$ cat src/rtl/ecc_pkg.sv
// ecc_pkg: shared field/curve constants, point type, FSM encodings and modular helpers
package ecc_pkg;
    localparam int ECC_P  = 11;
    localparam int ECC_A  = 1;
    localparam int ECC_B  = 6;
    localparam int ECC_W  = 9;
    localparam int ECC_KW = 4;

    typedef struct packed {
        logic [ECC_W-1:0] x;
        logic [ECC_W-1:0] y;
        logic             inf;
    } point_t;

    localparam point_t INF_PT = '{x: '0, y: '0, inf: 1'b1};

    typedef enum logic [2:0] {OP_IDLE, OP_CHK, OP_INV, OP_X3, OP_Y3, OP_DONE} op_state_t;
    typedef enum logic [2:0] {D_IDLE, D_DBL, D_ADD, D_NEXT, D_NEG, D_SUB, D_DONE} dec_state_t;

    // Operands are already reduced, so one conditional subtract suffices.
    function automatic logic [ECC_W-1:0] mod_red(input logic [ECC_W:0] s, input logic [ECC_W-1:0] p);
        return (s >= {1'b0, p}) ? ECC_W'(s - {1'b0, p}) : s[ECC_W-1:0];
    endfunction

    function automatic logic [ECC_W-1:0] mod_add(input logic [ECC_W-1:0] a, b, p);
        return mod_red({1'b0, a} + {1'b0, b}, p);
    endfunction

    function automatic logic [ECC_W-1:0] mod_sub(input logic [ECC_W-1:0] a, b, p);
        return mod_red({1'b0, a} + {1'b0, p} - {1'b0, b}, p);
    endfunction

    function automatic logic [ECC_W-1:0] mod_mul(input logic [ECC_W-1:0] a, b, p);
        logic [2*ECC_W-1:0] prod;
        prod = {{ECC_W{1'b0}}, a} * {{ECC_W{1'b0}}, b};
        return ECC_W'(prod % {{ECC_W{1'b0}}, p});
    endfunction

    function automatic logic on_curve(input point_t q);
        logic [ECC_W-1:0] pw, x2, rhs;
        pw  = ECC_W'(ECC_P);
        x2  = mod_mul(q.x, q.x, pw);
        rhs = mod_add(mod_add(mod_mul(x2, q.x, pw), mod_mul(ECC_W'(ECC_A), q.x, pw), pw), ECC_W'(ECC_B), pw);
        return q.inf || (mod_mul(q.y, q.y, pw) == rhs);
    endfunction
endpackage

$ cat src/rtl/ecc_point_op.sv
// ecc_point_op: sequential point add/double with special-case shortcut and trial-search inverse
module ecc_point_op import ecc_pkg::*; #(
    parameter int P = ECC_P,
    parameter int A = ECC_A,
    parameter int W = ECC_W
) (
    input  logic         clk,
    input  logic         rst,
    input  logic         i_start,
    input  logic [W-1:0] i_a_x,
    input  logic [W-1:0] i_a_y,
    input  logic         i_a_inf,
    input  logic [W-1:0] i_b_x,
    input  logic [W-1:0] i_b_y,
    input  logic         i_b_inf,
    output logic         o_done,
    output logic [W-1:0] o_r_x,
    output logic [W-1:0] o_r_y,
    output logic         o_r_inf
);
    localparam logic [W-1:0] PW    = W'(P);
    localparam logic [W-1:0] AW    = W'(A);
    localparam logic [W-1:0] ONE   = W'(1);
    localparam logic [W-1:0] THREE = W'(3);

    op_state_t    r_state, w_next;
    point_t       r_a, r_b, r_res;
    logic [W-1:0] r_num, r_den, r_t, r_lam, r_x3;
    logic [W-1:0] w_num, w_den, w_lam, w_x3, w_y3;
    logic         w_equal, w_inv_pair, w_special, w_hit;

    assign w_equal    = (r_a.x == r_b.x) && (r_a.y == r_b.y);
    assign w_inv_pair = (r_a.x == r_b.x) && (r_a.y == mod_sub('0, r_b.y, PW));
    assign w_special  = r_a.inf || r_b.inf || w_inv_pair;
    assign w_num      = w_equal ? mod_add(mod_mul(THREE, mod_mul(r_a.x, r_a.x, PW), PW), AW, PW)
                                : mod_sub(r_b.y, r_a.y, PW);
    assign w_den      = w_equal ? mod_add(r_a.y, r_a.y, PW) : mod_sub(r_b.x, r_a.x, PW);
    // The last candidate is taken unconditionally so a bad operand cannot stall the search.
    assign w_hit      = (mod_mul(r_t, r_den, PW) == ONE) || (r_t == PW - ONE);
    assign w_lam      = mod_mul(r_num, r_t, PW);
    assign w_x3       = mod_sub(mod_sub(mod_mul(w_lam, w_lam, PW), r_a.x, PW), r_b.x, PW);
    assign w_y3       = mod_sub(mod_mul(r_lam, mod_sub(r_a.x, r_x3, PW), PW), r_a.y, PW);

    assign o_done  = r_state == OP_DONE;
    assign o_r_x   = r_res.x;
    assign o_r_y   = r_res.y;
    assign o_r_inf = r_res.inf;

    always_ff @(posedge clk or posedge rst) begin
        if (rst) r_state <= OP_IDLE;
        else     r_state <= w_next;
    end

    always_comb begin
        w_next = r_state;
        case (r_state)
            OP_IDLE: w_next = i_start ? OP_CHK : OP_IDLE;
            OP_CHK:  w_next = w_special ? OP_DONE : OP_INV;
            OP_INV:  w_next = w_hit ? OP_X3 : OP_INV;
            OP_X3:   w_next = OP_Y3;
            OP_Y3:   w_next = OP_DONE;
            default: w_next = OP_IDLE;
        endcase
    end

    always_ff @(posedge clk or posedge rst) begin
        if (rst) begin
            r_a   <= '0;
            r_b   <= '0;
            r_res <= '0;
            r_num <= '0;
            r_den <= '0;
            r_t   <= '0;
            r_lam <= '0;
            r_x3  <= '0;
        end else begin
            case (r_state)
                OP_IDLE: if (i_start) begin
                    r_a <= '{i_a_x, i_a_y, i_a_inf};
                    r_b <= '{i_b_x, i_b_y, i_b_inf};
                end
                OP_CHK: begin
                    r_num <= w_num;
                    r_den <= w_den;
                    r_t   <= ONE;
                    r_res <= r_a.inf ? r_b : (r_b.inf ? r_a : INF_PT);
                end
                OP_INV: if (!w_hit) r_t <= r_t + ONE;
                OP_X3: begin
                    r_lam <= w_lam;
                    r_x3  <= w_x3;
                end
                OP_Y3: r_res <= '{r_x3, w_y3, 1'b0};
                default: ;
            endcase
        end
    end
endmodule

$ cat src/rtl/ecc_point_decrypt.sv
// ecc_point_decrypt: EC-ElGamal decryption M = C2 - d*C1 via MSB-first double-and-add
module ecc_point_decrypt import ecc_pkg::*; #(
    parameter int P  = ECC_P,
    parameter int A  = ECC_A,
    parameter int W  = ECC_W,
    parameter int KW = ECC_KW
) (
    input  logic          clk,
    input  logic          rst,
    input  logic          start,
    input  logic [W-1:0]  c1_x,
    input  logic [W-1:0]  c1_y,
    input  logic          c1_inf,
    input  logic [W-1:0]  c2_x,
    input  logic [W-1:0]  c2_y,
    input  logic          c2_inf,
    input  logic [KW-1:0] key,
    output logic          busy,
    output logic          done,
    output logic [W-1:0]  m_x,
    output logic [W-1:0]  m_y,
    output logic          m_inf
);
    localparam int           IW = $clog2(KW);
    localparam logic [W-1:0] PW = W'(P);

    dec_state_t    r_state, w_next;
    point_t        r_c1, r_c2, r_r, r_m, w_op_a, w_op_b;
    logic [KW-1:0] r_key;
    logic [IW-1:0] r_i;
    logic          r_launch, w_op_done, w_res_inf;
    logic [W-1:0]  w_res_x, w_res_y;

    // DBL: R+R, ADD: R+C1, SUB: C2+R (R already negated)
    assign w_op_a = (r_state == D_SUB) ? r_c2 : r_r;
    assign w_op_b = (r_state == D_ADD) ? r_c1 : r_r;

    assign busy  = (r_state != D_IDLE) && (r_state != D_DONE);
    assign done  = r_state == D_DONE;
    assign m_x   = r_m.x;
    assign m_y   = r_m.y;
    assign m_inf = r_m.inf;

    ecc_point_op #(.P(P), .A(A), .W(W)) u_op (
        .clk     (clk),
        .rst     (rst),
        .i_start (r_launch),
        .i_a_x   (w_op_a.x),
        .i_a_y   (w_op_a.y),
        .i_a_inf (w_op_a.inf),
        .i_b_x   (w_op_b.x),
        .i_b_y   (w_op_b.y),
        .i_b_inf (w_op_b.inf),
        .o_done  (w_op_done),
        .o_r_x   (w_res_x),
        .o_r_y   (w_res_y),
        .o_r_inf (w_res_inf)
    );

    always_ff @(posedge clk or posedge rst) begin
        if (rst) r_state <= D_IDLE;
        else     r_state <= w_next;
    end

    always_comb begin
        w_next = r_state;
        case (r_state)
            D_IDLE:  w_next = start ? D_DBL : D_IDLE;
            D_DBL:   if (w_op_done) w_next = r_key[r_i] ? D_ADD : D_NEXT;
            D_ADD:   if (w_op_done) w_next = D_NEXT;
            D_NEXT:  w_next = (r_i == '0) ? D_NEG : D_DBL;
            D_NEG:   w_next = D_SUB;
            D_SUB:   if (w_op_done) w_next = D_DONE;
            default: w_next = D_IDLE;
        endcase
    end

    always_ff @(posedge clk or posedge rst) begin
        if (rst) begin
            r_c1     <= '0;
            r_c2     <= '0;
            r_r      <= '0;
            r_m      <= '0;
            r_key    <= '0;
            r_i      <= '0;
            r_launch <= 1'b0;
        end else begin
            r_launch <= (w_next == D_DBL || w_next == D_ADD || w_next == D_SUB) && (w_next != r_state);
            case (r_state)
                D_IDLE: if (start) begin
                    r_c1  <= '{c1_x, c1_y, c1_inf};
                    r_c2  <= '{c2_x, c2_y, c2_inf};
                    r_key <= key;
                    r_r   <= INF_PT;
                    r_i   <= IW'(KW - 1);
                end
                D_DBL, D_ADD: if (w_op_done) r_r <= '{w_res_x, w_res_y, w_res_inf};
                D_NEXT: if (r_i != '0) r_i <= r_i - IW'(1);
                D_NEG:  r_r.y <= mod_sub('0, r_r.y, PW);
                D_SUB:  if (w_op_done) r_m <= w_res_inf ? INF_PT : '{w_res_x, w_res_y, 1'b0};
                default: ;
            endcase
        end
    end
endmodule

$ cat config.mk
export PLATFORM = ihp-sg13g2
export DESIGN_NAME = ecc_point_decrypt
export DESIGN_NICKNAME = d
export VERILOG_FILES = /design/src/rtl/ecc_pkg.sv /design/src/rtl/ecc_point_op.sv /design/src/rtl/ecc_point_decrypt.sv
export SDC_FILE = /design/constraint.sdc
export NUM_CORES = 2
export LEC_CHECK = 0
export BUFFER_PORTS_ARGS = -buffer_cell sg13g2_buf_2
export CORE_ASPECT_RATIO = 2
export CORE_MARGIN = 25
export CORE_UTILIZATION = 70
export CTS_CLUSTER_DIAMETER = 80
export CTS_CLUSTER_SIZE = 4
export DETAILED_ROUTE_END_ITERATION = 12
export PLACE_DENSITY = 0.87
export SLEW_MARGIN = 20
export SYNTH_ARGS = -nofsm -noshare
export SYNTH_HDL_FRONTEND = slang
export SYNTH_SLANG_ARGS = --single-unit
export TNS_END_PERCENT = 1
$ cat constraint.sdc
create_clock -name clk -period 28.9 [get_ports clk]
set_input_delay 4.335 -clock clk [delete_from_list [all_inputs] [get_ports clk]]
set_output_delay 4.335 -clock clk [all_outputs]
set_load 0.005 [all_outputs]
==> metrics.csv <==
stage,metric,value,unit
status,status,"finished, violations left",
status,violated checks,max-fanout violations,
floorplanning,Die Footprint,124000,µm²
cells_and_area,area growth from synthesis to layout,-1.85,%
yosys,"count leader, synth",nand2_1,
yosys,post-synthesis area per instance,11.1,µm²
global_routing,first-pass GRT wire length,220,mm
place,"Cell Area, Placed",59600,µm²
yosys,top cell type by total area after synthesis,dfrbpq_1,
floorplanning,Initial Utilization,0.710,
cts,Post-CTS Setup Repair Bufs,0,
detailed_routing,vias per cell,7.38,
detailed_routing,DRT antenna net count,0,
sta,min Tclk post-route,12.59,ns
floorplanning,io pins,66,
detailed_routing,routed len/inst,25.4,µm
detailed_routing,via count,40040,
yosys,top cell types by occurrence after synthesis,"nand2_1 (692), o21ai_1 (586), buf_1 (546)",
sta,max-slew violation count,0,
place,placer's final routability congestion estimate,0.580,
floorplanning,DIE WIDTH,262,µm
yosys,"Seq/Total Area, Yosys",0.145,
critical_path,CP startpoint,u_op.r_num[3],
sta,Worst Tran Pin Value,0.807,ns
global_routing,vias in the first global route,34592,
cts,clk buf depth,3,
floorplanning,die height,474,µm
cts,H-tree depth,5,
detailed_routing,routed length on Metal4,24.9,mm
detailed_routing,final WL,138,mm
job,Max Cap Viol,0,
place,PortBufs,65,
critical_path,Worst Setup End Kind,flip-flop,
cts,Worst-Skew Late Latency,0.30,ns
cells_and_area,fin area,61900,µm²
critical_path,CP Class,reg -> reg,
cells_and_area,share of cells above drive strength 1,0.0311,
sta,max-fanout violation count,1,
sta,Final WS setup,16.31,ns
sta,Setup TNS,0,ns
floorplanning,Tap Count,0,
cts,CTS Buf Count,49,
cts,Clock Pin Slew Worst Setup and Hold Paths,0.02,ns
cts,number of hold buffers added after CTS,0,
detailed_routing,drt pass-1 iters,5,
sta,skew final,0.0131,ns
detailed_routing,top layer in use,Metal5,
sta,f_max,0.0794,GHz
cts,CTS tree,done,
sta,RSZ-0062 raised after global routing,no,
detailed_routing,Remaining DRCs,0,
cells_and_area,"Cell Count, Final, Fillers Out",5427,
yosys,mapped cell area,63100,µm²
global_routing,grt total ovfl,0,
detailed_routing,wire length on Metal2,70.0,mm
sta,Final Cycle Share,0.436,
place,dpl hpwl,110,mm
cells_and_area,diode count,0,
cts,cts repair resizes,0,
cts,root buffer cell,buf_16,
yosys,Post-Syn Instances,5695,
sta,Slew HR,0.678,
critical_path,worst r2r dst,u_op.r_x3[2],
floorplanning,core area,88800,µm²
critical_path,CP max stage delay,0.44,ns
sta,final hold violations,0,
critical_path,crit path to,u_op.r_x3[2],
critical_path,Crit-path slowest cell,a221oi_1,
global_routing,total global-route track usage,0.142,
critical_path,CP arrival,12.76,ns
place,DP Cell Count,5372,
cts,Sink Count,186,
critical_path,critical path peak fanout,8,
yosys,Yosys top cell area share,0.145,
hold_path,worst hold path class,reg -> reg,
critical_path,Crit path top cell by count,a221oi_1,
detailed_routing,WL Metal3,42.8,mm
yosys,dominant synthesized flop cell,dfrbpq_1,
place,pre-CTS setup slack,16.74,ns
critical_path,startpoint type of the worst setup path,flip-flop,
global_routing,initial antenna violation count,0,
cells_and_area,count of nets after finishing,5468,
critical_path,Worst EP required,29.07,ns
global_routing,largest net degree at the start of global routing,17,
yosys,post-synth cell types,43,
yosys,leading post-synthesis cells by cell area,"dfrbpq_1 (14%), o21ai_1 (8.4%), xnor2_1 (8.1%)",
sta,final-report setup violation count,0,
critical_path,reg2reg start,u_op.r_num[3],
yosys,Ys Warns,1,
yosys,synthesis-stage register bit count,186,
detailed_routing,iteration-0 DRC count of the detailed router,4237,
critical_path,FF-to-FF path depth,64,
floorplanning,Rows,111,
critical_path,FF-to-FF setup slack,16.31,ns
yosys,Post-Syn Nets,5740,
[final cells by class]
class	count	area (µm²)
timing repair buffer	445	3350
sequential	186	9110
multi-input combinational	4536	46100
inverter	205	1120
clock buffer	49	2220
fill	4588	26900
clock inverter	6	32.7
[flip-flops by register name (all words and copies together), names as in the netlist]
name	cells
u_op.r_t	9
u_op.r_num	9
u_op.r_lam	4
m_inf	1
r_r	19
u_op.r_a	19
u_op.r_x3	9
u_op.r_b	19
r_state	3
u_op.o_r_x	9
u_op.r_den	9
r_i	2
r_c2	19
r_c1	19
r_launch	1
u_op.r_state	3
m_x	9
r_key	4
m_y	9
u_op.o_r_y	9
u_op.o_r_inf	1
[metrics by stage]
stage,hold WS [ns],utilization
after floorplan,0.270,-
after global placement,0.271,0.671
after detailed placement,0.276,0.671
after CTS,0.283,0.697
after global routing,0.289,0.697
final,0.281,0.697
[per-layer routing]
layer	track usage	vias to the layer above
Metal3	0.149	3349
Metal2	0.414	17739
Metal1	-	18905
Metal5	0	-
Metal4	0.0385	47
[cell usage in the layout (no fill, tap or decap), types with 5 or more instances in the layout]
cell	Yosys	routed
a21o_1	183	183
a21oi_2	16	16
buf_1	546	380
inv_1	202	208
a221oi_1	145	145
nand3_1	193	193
mux2_1	158	158
dfrbpq_1	186	186
and4_1	24	24
a22oi_1	182	182
nand2_2	6	6
and3_1	47	47
nor2_2	14	14
nor3_1	150	150
o21ai_1	586	586
xor2_1	134	134
nor4_1	42	42
and2_1	150	150
or3_1	24	24
or2_1	107	107
nor4_2	5	5
nand4_1	94	94
or4_1	16	16
buf_16	2	49
nand3b_1	35	35
xnor2_1	354	354
nor2_1	466	466
a21oi_1	447	447
nor2b_1	103	103
nand2b_1	151	151
nand2_1	692	692
buf_2	131	65
[logic make-up after synthesis]
| group | Yosys count | synth area share |
|---|---|---|
| AND/OR/NAND/NOR | 2326 | 0.317 |
| AO/OA/AOI/OAI | 1561 | 0.254 |
| buffers and inverters | 973 | 0.125 |
| XOR/XNOR | 488 | 0.112 |
| flip-flops | 186 | 0.145 |
| multiplexers | 161 | 0.0467 |
[critical path, delay by kind of cell, from the launching register on]
kind	cells	cell delay, ns
buf+inv	6	1.13
compound gates	29	5.88
simple gates	24	4.20
mux	2	0.48
flops	1	0.23
xor+xnor	3	0.54
[worst min-delay path by stage]
stage | slack (ns) | from | cells past startpoint | end
3_5_place_dp | 0.28 | m_x[8] | 2 | m_x[8]
3_3_place_gp | 0.27 | m_y[5] | 2 | m_y[5]
5_1_grt | 0.29 | m_y[3] | 2 | m_y[3]
4_1_cts | 0.28 | m_y[3] | 2 | m_y[3]
2_1_floorplan | 0.27 | m_y[4] | 2 | m_y[4]
6_report | 0.28 | m_y[3] | 2 | m_y[3]
Power is not shown: default switching activity piles up to over one toggle a cycle in this logic, so the estimate is an artifact.
